**config.mk**
```make
export PLATFORM = asap7
export DESIGN_NAME = puf_race_launcher
export DESIGN_NICKNAME = d
export VERILOG_FILES = /design/src/rtl/puf_race_launcher.sv
export SDC_FILE = /design/constraint.sdc
export NUM_CORES = 1
export LEC_CHECK = 0
export BUFFER_PORTS_ARGS = -buffer_cell BUFx3_ASAP7_75t_R
export CORE_UTILIZATION = 40
export CORNER = BC
export DETAILED_ROUTE_END_ITERATION = 12
export GPL_TIMING_DRIVEN = 0
export PLACE_DENSITY = 0.74
export REMOVE_ABC_BUFFERS = 1
export SETUP_SLACK_MARGIN = 5.0
export SYNTH_ARGS = -nofsm -noshare
export SYNTH_HDL_FRONTEND = slang
export SYNTH_SLANG_ARGS = --single-unit
```
**constraint.sdc**
```tcl
# times in ps, capacitances in fF
create_clock -name clk -period 300 [get_ports clk]
set_clock_uncertainty 10 [all_clocks]
set_input_delay 60 -clock clk [delete_from_list [all_inputs] [get_ports clk]]
set_output_delay 60 -clock clk [all_outputs]
set_load 2 [all_outputs]
```
**src/rtl/puf_race_launcher.sv**
```systemverilog
// puf_race_launcher: drives a registered challenge and a shared launch edge
// into the two arbiter-PUF delay chains, repeats the race REPEAT times and
// returns a majority-voted response bit with a ones count and agreement flag.
module puf_race_launcher #(
    parameter int CHAL_W     = 64,
    parameter int SETTLE_CYC = 4,
    parameter int REPEAT     = 5,
    parameter int CNT_W      = 3
) (
    input  logic              clk,
    input  logic              clr,
    input  logic              start_valid,
    output logic              start_ready,
    input  logic [CHAL_W-1:0] challenge_in,
    output logic [CHAL_W-1:0] challenge_out,
    output logic              launch,
    input  logic              arb_q,
    output logic              resp_valid,
    input  logic              resp_ready,
    output logic              response,
    output logic [CNT_W-1:0]  ones_cnt,
    output logic              stable
);

    localparam int TW = $clog2(SETTLE_CYC + 2) + 1;
    localparam int RW = $clog2(REPEAT) + 1;

    localparam logic [TW-1:0]    SETUP_LAST = TW'(SETTLE_CYC - 1);
    localparam logic [TW-1:0]    FIRE_LAST  = TW'(SETTLE_CYC + 1);
    localparam logic [RW-1:0]    REP_LAST   = RW'(REPEAT - 1);
    localparam logic [CNT_W-1:0] HALF       = CNT_W'(REPEAT / 2);
    localparam logic [CNT_W-1:0] FULL       = CNT_W'(REPEAT);

    typedef enum logic [1:0] {IDLE, SETUP, FIRE, DONE} state_t;

    state_t              state_q, state_nxt;
    logic [TW-1:0]       timer_q, timer_nxt;
    logic [RW-1:0]       rep_q, rep_nxt;
    logic [CNT_W-1:0]    ones_q, ones_nxt, ones_sum;
    logic [CHAL_W-1:0]   chal_q, chal_nxt;
    logic                resp_q, resp_nxt;
    logic                stable_q, stable_nxt;
    logic                launch_q;
    logic                arb_p0, arb_s;

    // Two-flop synchronizer: arb_q is launched by the race, not by clk.
    always_ff @(posedge clk or posedge clr) begin
        if (clr) begin
            arb_p0 <= 1'b0;
            arb_s  <= 1'b0;
        end else begin
            arb_p0 <= arb_q;
            arb_s  <= arb_p0;
        end
    end

    assign ones_sum = ones_q + CNT_W'(arb_s);

    // Next-state logic: phase timer, repeat index, ones accumulation and vote.
    always_comb begin
        state_nxt  = state_q;
        timer_nxt  = timer_q;
        rep_nxt    = rep_q;
        ones_nxt   = ones_q;
        chal_nxt   = chal_q;
        resp_nxt   = resp_q;
        stable_nxt = stable_q;
        case (state_q)
            IDLE: begin
                if (start_valid) begin
                    chal_nxt  = challenge_in;
                    ones_nxt  = '0;
                    rep_nxt   = '0;
                    timer_nxt = '0;
                    state_nxt = SETUP;
                end
            end
            SETUP: begin
                if (timer_q == SETUP_LAST) begin
                    timer_nxt = '0;
                    state_nxt = FIRE;
                end else begin
                    timer_nxt = timer_q + TW'(1);
                end
            end
            FIRE: begin
                if (timer_q == FIRE_LAST) begin
                    timer_nxt = '0;
                    ones_nxt  = ones_sum;
                    rep_nxt   = rep_q + RW'(1);
                    if (rep_q == REP_LAST) begin
                        state_nxt  = DONE;
                        resp_nxt   = (ones_sum > HALF);
                        stable_nxt = (ones_sum == '0) || (ones_sum == FULL);
                    end else begin
                        state_nxt = SETUP;
                    end
                end else begin
                    timer_nxt = timer_q + TW'(1);
                end
            end
            DONE: begin
                if (resp_ready) begin
                    state_nxt  = IDLE;
                    resp_nxt   = 1'b0;
                    stable_nxt = 1'b0;
                end
            end
            default: state_nxt = IDLE;
        endcase
    end

    // State and datapath registers; launch is its own flop so it never glitches.
    always_ff @(posedge clk or posedge clr) begin
        if (clr) begin
            state_q  <= IDLE;
            timer_q  <= '0;
            rep_q    <= '0;
            ones_q   <= '0;
            chal_q   <= '0;
            resp_q   <= 1'b0;
            stable_q <= 1'b0;
            launch_q <= 1'b0;
        end else begin
            state_q  <= state_nxt;
            timer_q  <= timer_nxt;
            rep_q    <= rep_nxt;
            ones_q   <= ones_nxt;
            chal_q   <= chal_nxt;
            resp_q   <= resp_nxt;
            stable_q <= stable_nxt;
            launch_q <= (state_nxt == FIRE);
        end
    end

    assign start_ready   = (state_q == IDLE);
    assign resp_valid    = (state_q == DONE);
    assign challenge_out = chal_q;
    assign launch        = launch_q;
    assign response      = resp_q;
    assign ones_cnt      = ones_q;
    assign stable        = stable_q;

endmodule

```
After elaboration in Yosys (flattened, before gate mapping)

Index checks and enable logic that the tools add are counted.

Add/sub/neg operators: 3
Mux-type cells: 22
Shifts and indexed selects: 0
Bitwise gates (word level): 0
$mul: 0
Equal/unequal tests: 12
$lt $le $gt $ge: 1
Div/mod/pow operators: 0
Reductions and logical operators: 10

Operators by type and width:

| kind                                                 | count |
|---|---|
| 2-to-1 mux 4 bit                                     | 4 |
| case mux 4 bit (3 select lines)                      | 1 |
| 2-to-1 mux 2 bit                                     | 5 |
| adder 4 x 1 -> 4 bit (second input constant)         | 2 |
| equality test 4 x 3 -> 1 bit (second input constant) | 2 |
| case mux 2 bit (4 select lines)                      | 1 |
| case mux 4 bit (2 select lines)                      | 1 |
| equality test 2 bit (second input constant)          | 3 |
| 2-to-1 mux 3 bit                                     | 2 |
| != test 2 bit (second input constant)                | 3 |
| case mux 3 bit (2 select lines)                      | 1 |
| 2-to-1 mux 1 bit                                     | 5 |
| equality test 4 x 2 -> 1 bit (second input constant) | 1 |
| case mux 1 bit (2 select lines)                      | 2 |
| AND reduction 2 bit                                  | 2 |
| AND reduction 4 bit                                  | 1 |
| nonzero test 2 bit                                   | 2 |
| adder 3 x 1 -> 3 bit                                 | 1 |
| equality test 3 bit (second input constant)          | 1 |
| > comparator 3 x 2 -> 1 bit (second input constant)  | 1 |
| logical NOT 3 bit                                    | 1 |
| AND reduction 3 bit                                  | 1 |
| nonzero test 3 bit                                   | 1 |
| equality test 2 x 1 -> 1 bit (second input constant) | 1 |
| other kinds (3)                                      | 3 |

Memories: 0
Bits in latches: 0
Register bits after elaboration: 82
Input bits: 69
Bits in writable memories: 0
Memory bits (read-only): 0

Logic depth before layout (Yosys ltp)

Gate-level depths: netlist of the first run.

Word-level depth: 6
Gate-level depth with buffers: 7
Mapped depth without buffers: 6

Worst setup path before layout of the first run

No wires, ideal clock.

Path kind: register -> register
Start: register timer_q[0]
End: register rep_q[3]
Setup slack: 106.1 ps
Data required time: 275.5 ps
Setup time: 14.5 ps
Data arrival time: 169.4 ps
Stages on the path, launching flop included: 7
Path through: DFFASRHQNx1 > INVx3 > AND4x1 > BUFx6f > AO21x2 > AND5x2 > OR3x2

Cells in the longest elaborated chain, start to end: 3

Ends and longest elaborated chain:

| element                              | RTL line | source |
|---|---|---|
| start, declared                      | 37       | `logic [TW-1:0] timer_q, timer_nxt;` |
| start signal, assigned               | 126      | `timer_q <= timer_nxt;` |
| equality test 4 x 3 -> 1 bit         | 87       | `if (timer_q == FIRE_LAST) begin` |
| != test 2 bit (no source line)       | n/a      |  |
| AND reduction 3 bit (no source line) | n/a      |  |
| end signal, assigned                 | 127      | `rep_q <= rep_nxt;` |
| end, declared                        | 38       | `logic [RW-1:0] rep_q, rep_nxt;` |

Every way passes these cells.
A chain may end at the register's enable or synchronous reset.

Worst setup path in the final report of the first run

Start: register state_q[0]
End: register rep_q[3]

Cells in the longest elaborated chain, start to end: 3

Ends and longest elaborated chain:

| element                                                              | RTL line | source |
|---|---|---|
| start, declared                                                      | 36       | `state_t state_q, state_nxt;` |
| start signal, assigned                                               | 125      | `state_q <= state_nxt;` |
| equality test 2 bit or logical NOT 2 bit (tied branches)             | 68       | `case (state_q)` |
| != test 2 bit (no source line) or nonzero test 2 bit (tied branches) | n/a      |  |
| AND reduction 3 bit (no source line)                                 | n/a      |  |

Parallel ways exist; a longest one is shown, timed or not.

==> run_results.csv, run 1 <==
group,metric,value,unit
cts,path_clk_slew,19,ps
setup_path,reg2regPathDepth,6,
detailed_routing,drt_pass1_iterations,2,
global_route,grt_pass1_wl,1.93,mm
synthesis,yosys.area.top_type,"DFFASRHQNx1",
placement,dp_slack,34.1,ps
setup_path,arrival,292,ps
cts,clockBufferDepth,2,
timing,fin_ws,32.4,ps
synthesis,ys_seq_elements,82,
timing,fin_setup_tns,0,ps
finish,fin_area,77.9,um^2
die,core,142,um^2
setup_path,r2r-end,"rep_q[3]$_DFFE_PP0P_",
hold_path,hold_path.class,"in2reg",
finish,layout.cells.most_common_list,"BUFx3 (140), INVx1 (83), DFFASRHQNx1 (82), TIEHIx1 (82), OA21x2 (70)",
timing,rsz0062_at_grt,"no",
synthesis,ys.flop_type,"DFFASRHQNx1",
global_route,grt_max_degree,42,
synthesis,seq_area_frac_synth,0.539,
global_route,track_usage,0.0769,
timing,fin_crit_sh,0.892,
die,die_y,14.0,um
power,powerDensity,29100,mW/mm^2
placement,io_buffers,140,
finish,finalNetCount,693,
global_route,overflow,0,
timing,hold_viol_final,0,
detailed_routing,drt_wl_total,1.19,mm
detailed_routing,drtIter0Drc,99,
global_route,grt_most_used_layer,"M2",
timing,period_needed,268,ps
synthesis,async_flop_share,1.00,
synthesis,syn_area,57.7,um^2
placement,dp.cells,699,
hold_path,min_path_cells,2,
finish,final_common_cell,"BUFx3",
cts,cts_tree,"built",
synthesis,synth_top_area_frac,0.539,
die,die_area,196,um^2
detailed_routing,wl_per_cell,1.65,um
synthesis,synth.avg_cell_area,0.142,um^2
placement,dpl_cell_area,75.6,um^2
timing,setup_viol,0,
detailed_routing,post-route-drc-count,0,
cts,cts.sinks,82,
outcome,status,"complete, no violations",
timing,max_freq,3740,MHz
job,maxCapViolCount,0,
global_route,grt_pass1_vias,4010,
die,rows,44,
setup_path,critPathLaunch,"state_q[0]$_DFF_PP0_",
finish,drive_gt1_frac,0.506,
placement,gp_congestion,0.561,
setup_path,critical_path_class,"reg2reg",
setup_path,regToRegStartpoint,"state_q[0]$_DFF_PP0_",
setup_path,worstPathMaxFanout,41,
finish,fillerInstances,714,
synthesis,postSynthCellCount,405,
finish,antenna_cells,0,
cts,insertion_delay,48,ps
global_route,use_m2,0.175,
timing,drv_slew,0,
detailed_routing,postRouteAntennaNets,0,
die,fp.dieW,14.0,um
timing,tightest_slew,126,ps
setup_path,worst_ep_required_time,325,ps
power,total_power,2.27,mW
finish,post-route-util,0.550,
setup_path,r2r_setup_slack,32,ps
timing,max_slew_margin,0.607,
die,initial_core_util,0.407,
placement,dpl.hpwl,895,um
hold_path,hold-path-endpoint,"arb_p0$_DFF_PP0_",
setup_path,critPathLaunchType,"flop",
power,leakagePower,43.1,nW
synthesis,yosysWarnings,1,
synthesis,netlist_top_cells_area,"DFFASRHQNx1 (54%), OA21x2 (12%), OR2x2 (10%)",
hold_path,hp-start,"arb_q",
global_route,use_m3,0.139,
finish,syn_to_final_growth,35.1,%
cts,cts_root_buf,"BUFx4",
detailed_routing,routed_via_density,5.75,
finish,fin_cells,717,
global_route,grtUsagem4,0.0285,
cts,numCtsBuffers,9,
synthesis,synth_cell_types,29,
timing,holdWs,10.2,ps
die,io_pins,141,
cts,htree_levels,3,
setup_path,endpoint_kind,"flop",
detailed_routing,vias,4126,
power,irDropWorstVdd,5260,uV
[cell usage after synthesis (2+ instances only)]
| library cell | n |
|---|---|
| OR4x1 | 2 |
| AOI21x1 | 3 |
| OA211x2 | 2 |
| INVx2 | 2 |
| BUFx3 | 9 |
| AO21x1 | 11 |
| NOR2x1 | 4 |
| OR3x1 | 12 |
| OAI21x1 | 5 |
| NAND2x1 | 8 |
| AND3x1 | 11 |
| AND4x1 | 7 |
| XNOR2x2 | 2 |
| AND2x2 | 5 |
| INVx1 | 84 |
| OA21x2 | 70 |
| BUFx2 | 8 |
| OR2x2 | 66 |
| BUFx6f | 3 |
| DFFASRHQNx1 | 82 |
[final cells by class]
| class | count | area, um^2 | area share |
|---|---|---|---|
| multi-input cells | 215 | 20.9 | 0.269 |
| clock buffers | 14 | 2.03 | 0.0260 |
| inverters | 87 | 3.88 | 0.0498 |
| flip-flops and latches | 82 | 31.1 | 0.399 |
| repair buffers | 147 | 13.7 | 0.176 |
| tie cells | 82 | 3.59 | 0.0460 |
| clock inverters | 2 | 0.146 | 0.00187 |
| well taps | 88 | 2.57 | 0.0329 |
[critical path: stages, from the launching register on]
cell,delay (ps)
DFFASRHQNx1,78
NAND2x1,31
INVx2,12
NAND2x2,53
OA21x2,37
AND2x2,19
OR3x2,11
[worst max-delay path by stage]
stage / cells past startpoint / to / slack (ps)
2_1_floorplan: 6 / rep_q[3]$_DFFE_PP0P_ / -21
3_3_place_gp: 6 / rep_q[3]$_DFFE_PP0P_ / -64
3_5_place_dp: 6 / rep_q[3]$_DFFE_PP0P_ / 34
4_1_cts: 6 / rep_q[3]$_DFFE_PP0P_ / 31
5_1_grt: 6 / rep_q[1]$_DFFE_PP0P_ / 19
6_report: 6 / rep_q[3]$_DFFE_PP0P_ / 32
[cell families after synthesis]
kind of cell              share of synthesized area
AOI/OAI and AO/OA                             0.167
xor gates and xnor gates                    0.00834
buffers and inverters                        0.0983
DFF                                           0.539
other                                      0.000758
and+or+nand+nor                               0.187
[registers in the layout (all words and copies together) (netlist names)]
register	cells
rep_q	4
launch	1
arb_p0	1
state_q	2
timer_q	4
arb_s	1
response	1
challenge_out	64
stable	1
ones_cnt	3
[power by group]
| part | internal (mW) | switching [mW] | total [mW] |
|---|---|---|---|
| registers | 0.673 | 0.0856 | 0.758 |
| clock network | 0.179 | 0.140 | 0.320 |
| logic | 0.692 | 0.500 | 1.19 |
[timing repair]
| action | CTS | global route |
|---|---|---|
| resized for setup | 0 | 0 |
| hold endpoints to repair | 7 | 0 |
| setup buffers | 0 | 0 |
| hold buffers | 2 | 0 |
[layer usage]
metal	part of all wire	routed length (um)	vias to the layer above
M5	0.068	80	0
M4	0.10	122	85
M3	0.44	521	258
M6	0	0	0
M2	0.39	460	2173
M1	-	-	1610
M7	0	0	-
Power figures use the tool's default switching activity.
==> run 2, diff against run 1 <==
--- a/config.mk
+++ b/config.mk
@@ -10,6 +10,7 @@
 export CORNER = BC
 export DETAILED_ROUTE_END_ITERATION = 12
 export GPL_TIMING_DRIVEN = 0
+export MAX_ROUTING_LAYER = M5
 export PLACE_DENSITY = 0.74
 export REMOVE_ABC_BUFFERS = 1
 export SETUP_SLACK_MARGIN = 5.0
==> run_results.csv, run 2 (synthesized netlist as in run 1, its figures left out) <==
group,metric,value,unit
outcome,status,"complete, no violations",
detailed_routing,routed_via_density,5.77,
global_route,grt_pass1_wl,1.93,mm
finish,final_common_cell,"BUFx3",
cts,cts-resized-gates,0,
global_route,grt_max_degree,42,
timing,max_freq,3690,MHz
detailed_routing,drt_pass1_iterations,2,
finish,fillerInstances,714,
die,fp.dieW,14.0,um
finish,fin_area,77.9,um^2
setup_path,worst_ep_required_time,324,ps
finish,largest_reg_flops,64,
detailed_routing,drt_wl_total,1.19,mm
timing,setup_viol,0,
power,leakagePower,43.1,nW
setup_path,critical_path_class,"reg2reg",
global_route,track_usage,0.100,
power,powerDensity,29200,mW/mm^2
cts,cts_tree,"built",
placement,gp_congestion,0.599,
global_route,grt_pass1_vias,3999,
placement,dp.cells,699,
placement,dpl_cell_area,75.6,um^2
timing,tightest_slew,124,ps
cts,cts.sinks,82,
timing,drv_slew,0,
finish,multi_input_area,20.9,um^2
job,maxCapViolCount,0,
global_route,overflow,0,
finish,syn_to_final_growth,35.1,%
placement,io_buffers,140,
cts,numCtsBuffers,9,
detailed_routing,vias,4140,
setup_path,endpoint_kind,"flop",
timing,rsz0062_at_grt,"no",
die,rows,44,
cts,insertion_delay,48,ps
detailed_routing,highest_layer,"M5",
timing,max_slew_margin,0.612,
detailed_routing,wl_m4,117,um
cts,cts_root_buf,"BUFx4",
finish,finalNetCount,693,
setup_path,r2r_setup_slack,29,ps
cts,clockBufferDepth,2,
cts,path_clk_slew,19,ps
hold_path,hold_path.class,"in2reg",
die,die_y,14.0,um
timing,hold_viol_final,0,
detailed_routing,drtIter0Drc,96,
setup_path,worstPathMaxFanout,41,
finish,drive_gt1_frac,0.506,
timing,holdWs,10.2,ps
placement,dpl.hpwl,895,um
detailed_routing,wl_m2,468,um
detailed_routing,postRouteAntennaNets,0,
finish,fin_cells,717,
setup_path,critPathLaunchType,"flop",
die,io_pins,141,
detailed_routing,post-route-drc-count,0,
timing,fin_crit_sh,0.904,
detailed_routing,wl_per_cell,1.65,um
finish,antenna_cells,0,
finish,layout.area.seq,31.1,um^2
die,die_area,196,um^2
power,irDropWorstVdd,5270,uV
die,core,142,um^2
cts,htree_levels,3,
finish,layout.cells.most_common_list,"BUFx3 (140), INVx1 (83), DFFASRHQNx1 (82), TIEHIx1 (82), OA21x2 (70)",
detailed_routing,dr_wl_m3,522,um
timing,period_needed,271,ps
setup_path,arrival,295,ps
die,initial_core_util,0.407,
## run 2: cell counts in the layout (fill, tap and decap cells not counted)
No cell type changed its count.
## run 2: final timing paths
kind | startpoint | to | depth (start not counted)
max | state_q[0]$_DFF_PP0_ | rep_q[3]$_DFFE_PP0P_ | 6
min | arb_q | arb_p0$_DFF_PP0_ | 2
max reg2reg | state_q[0]$_DFF_PP0_ | rep_q[3]$_DFFE_PP0P_ | 6
min reg2reg | arb_p0$_DFF_PP0_ | arb_s$_DFF_PP0_ | 1
max in group asynchronous | clr | stable$_DFFE_PP0P_ | 5
min in group asynchronous | clr | challenge_out[6]$_DFFE_PP0P_ | 3
## run 2: timing repair
action                                 4_1_cts  5_1_grt
hold buffers                                 2        0
endpoints found under the hold margin        7        0
setup buffers                                0        0
## run 2: layout make-up
| class | instances | area share |
|---|---|---|
| clock buffers | 14 | 0.0260 |
| clock inverters | 2 | 0.00187 |
| inverters | 87 | 0.0498 |
| multi-input cells | 215 | 0.269 |
| flip-flops and latches | 82 | 0.399 |
| well taps | 88 | 0.0329 |
| tie cells | 82 | 0.0460 |
| repair buffers | 147 | 0.176 |
## run 2: worst max-delay path, cell delays in order, from the launching register on
cell	delay, ps
DFFASRHQNx1	79
NAND2x1	31
INVx2	12
NAND2x2	53
OA21x2	37
AND2x2	18
OR3x2	11
## run 2: power by group
part / switching (mW) / leakage [nW] / internal (mW)
sequential: 0.0858 / 9.83 / 0.673
combinational: 0.501 / 31.4 / 0.692
clock: 0.140 / 1.85 / 0.179
total: 0.728 / 43.1 / 1.54
## run 2: per-stage QoR
step | setup TNS [ps] | power, mW | utilization | setup slack (ps)
CTS | 0 | 2.29 | 0.550 | 30.7
finish | 0 | 2.27 | 0.550 | 28.9
detailed placement | 0 | 1.97 | 0.533 | 34.0
global route | 0 | 2.35 | 0.550 | 17.9
global placement | -2589 | 1.95 | 0.524 | -64.5
floorplan | -126 | 1.59 | - | -20.9
## run 2: layer usage
| metal | GRT usage | vias to the layer above |
|---|---|---|
| M7 | - | - |
| M6 | - | 0 |
| M5 | 0.0376 | 0 |
| M4 | 0.0268 | 86 |
| M3 | 0.140 | 251 |
| M2 | 0.176 | 2193 |
| M1 | - | 1610 |
==> run 3, diff against run 2 <==
--- a/config.mk
+++ b/config.mk
@@ -11,7 +11,7 @@
 export DETAILED_ROUTE_END_ITERATION = 12
 export GPL_TIMING_DRIVEN = 0
 export MAX_ROUTING_LAYER = M5
-export PLACE_DENSITY = 0.74
+export PLACE_DENSITY = 0.76
 export REMOVE_ABC_BUFFERS = 1
 export SETUP_SLACK_MARGIN = 5.0
 export SYNTH_ARGS = -nofsm -noshare
==> constraint.sdc (replaced) <==
# times in ps, capacitances in fF
create_clock -name clk -period 221 [get_ports clk]
set_clock_uncertainty 10 [all_clocks]
set_input_delay 44.2 -clock clk [delete_from_list [all_inputs] [get_ports clk]]
set_output_delay 44.2 -clock clk [all_outputs]
set_load 2 [all_outputs]
==> run_results.csv, run 3 (synthesized netlist as in run 1, its figures left out) <==
group,metric,value,unit
outcome,status,"complete, no violations",
timing,max_freq,4810,MHz
cts,clockBufferDepth,2,
detailed_routing,postRouteAntennaNets,0,
power,leakagePower,46.0,nW
power,comb_power_share,0.549,
power,powerDensity,37300,mW/mm^2
setup_path,worstPathMaxFanout,29,
detailed_routing,vias,4433,
cts,cts_tree,"built",
placement,dp.cells,699,
timing,fin_ws,13.3,ps
power,internal_power,2.09,mW
finish,syn_to_final_growth,43.6,%
timing,rsz0062_at_grt,"no",
power,power_switching,1.00,mW
detailed_routing,routed_via_density,5.65,
global_route,overflow,0,
timing,fin_setup_tns,0,ps
cts,path_clk_slew,18,ps
setup_path,worst_ep_required_time,245,ps
global_route,grt_pass1_vias,4478,
finish,largest_reg_flops,64,
setup_path,endpoint_kind,"flop",
power,swShare,0.324,
finish,finalNetCount,761,
placement,dpl.hpwl,919,um
detailed_routing,drtIter0Drc,82,
timing,setup_viol,0,
die,io_pins,141,
detailed_routing,post-route-drc-count,0,
placement,io_buffers,140,
finish,fin_cells,784,
cts,numCtsBuffers,9,
die,die_area,196,um^2
cts,insertion_delay,48,ps
setup_path,r2r_setup_slack,13,ps
timing,drv_slew,0,
finish,layout.cells.most_common_list,"BUFx3 (144), INVx1 (83), DFFASRHQNx1 (82), TIEHIx1 (82), OA21x2 (70)",
global_route,track_usage,0.106,
global_route,grt_max_degree,50,
placement,dpl_cell_area,75.7,um^2
setup_path,r2r-end,"challenge_out[55]$_DFFE_PP0P_",
setup_path,critical_path_class,"reg2reg",
die,die_y,14.0,um
finish,drive_gt1_frac,0.555,
finish,antenna_cells,0,
die,initial_core_util,0.407,
placement,gp_congestion,0.602,
die,core,142,um^2
finish,fin_area,82.8,um^2
job,maxCapViolCount,0,
timing,fin_crit_sh,0.940,
setup_path,reg2regPathDepth,5,
detailed_routing,drt_pass1_iterations,3,
die,rows,44,
cts,cts_root_buf,"BUFx4",
hold_path,hold_path.class,"in2async",
timing,tightest_slew,108,ps
cts,htree_levels,3,
power,seqPwrFrac,0.328,
timing,period_needed,208,ps
placement,dp_slack,-41.4,ps
cts,cts.sinks,82,
power,total_power,3.09,mW
detailed_routing,drt_wl_total,1.27,mm
die,fp.dieW,14.0,um
setup_path,regToRegStartpoint,"state_q[1]$_DFF_PP0_",
detailed_routing,wl_per_cell,1.62,um
power,p_clk_frac,0.123,
timing,hold_viol_final,0,
setup_path,arrival,231,ps
setup_path,critPathLaunchType,"flop",
finish,final_common_cell,"BUFx3",
timing,max_slew_margin,0.661,
power,irDropWorstVdd,6870,uV
global_route,grt_pass1_wl,2.07,mm
run 3: cell count changes in the layout (fill, tap and decap cells not counted), sizes merged:
| cell | change |
|---|---|
| BUF | +68 |
| INV | -1 |
run 3: worst max-delay path: stages, from the launching register on:
cell and delay [ps]:
DFFASRHQNx1 59, AND3x4 36, BUFx10 24, BUFx12f 18, OR2x2 19, OA21x2 15
run 3: per-stage QoR:
| stage | hold WS [ps] | utilization |
|---|---|---|
| 4_1_cts | 4.14 | 0.582 |
| 6_report | 4.40 | 0.584 |
| 3_3_place_gp | 21.3 | 0.524 |
| 3_5_place_dp | 21.3 | 0.534 |
| 5_1_grt | 2.93 | 0.584 |
| 2_1_floorplan | 20.8 | - |
run 3: metal layers:
| layer | part of all wire | track usage | wire length [um] |
|---|---|---|---|
| M4 | 0.099 | 0.0283 | 126 |
| M5 | 0.059 | 0.0352 | 75 |
| M7 | 0 | - | 0 |
| M6 | 0 | - | 0 |
| M3 | 0.48 | 0.167 | 608 |
| M2 | 0.36 | 0.169 | 461 |
run 3: power groups by stage:
stage,Combinational [mW],Clock (mW),Sequential [mW]
floorplan,1.12,0,1.04
global placement,1.60,0,1.05
detailed placement,1.63,0,1.05
CTS,1.69,0.386,1.01
global route,1.77,0.402,1.03
finish,1.70,0.379,1.01
run 3: layout make-up:
cell class	count	area (um^2)
Inverter	87	3.88
Fill cell	712	58.9
Timing Repair Buffer	215	18.8
Multi-Input combinational cell	215	21.1
Sequential cell	82	31.1
Clock inverter	1	0.0729
Clock buffer	14	1.75
Tap cell	88	2.57
Tie cell	82	3.59
run 3: what timing repair did:
item                       4_1_cts  5_1_grt
gates cloned                     0        0
hold buffers                    66        0
gates resized for setup          1        1
setup endpoints to repair       75       30
hold endpoints to repair        65        0
setup buffers                    2        2
run 3: worst max-delay path by stage:
stage / depth (start not counted) / to / from
after CTS: 5 / challenge_out[10]$_DFFE_PP0P_ / state_q[1]$_DFF_PP0_
after global routing: 3 / start_ready / state_q[1]$_DFF_PP0_
after floorplan: 6 / rep_q[3]$_DFFE_PP0P_ / state_q[0]$_DFF_PP0_
after global placement: 6 / rep_q[3]$_DFFE_PP0P_ / state_q[0]$_DFF_PP0_
final: 5 / challenge_out[55]$_DFFE_PP0P_ / state_q[1]$_DFF_PP0_
after detailed placement: 5 / challenge_out[10]$_DFFE_PP0P_ / state_q[0]$_DFF_PP0_
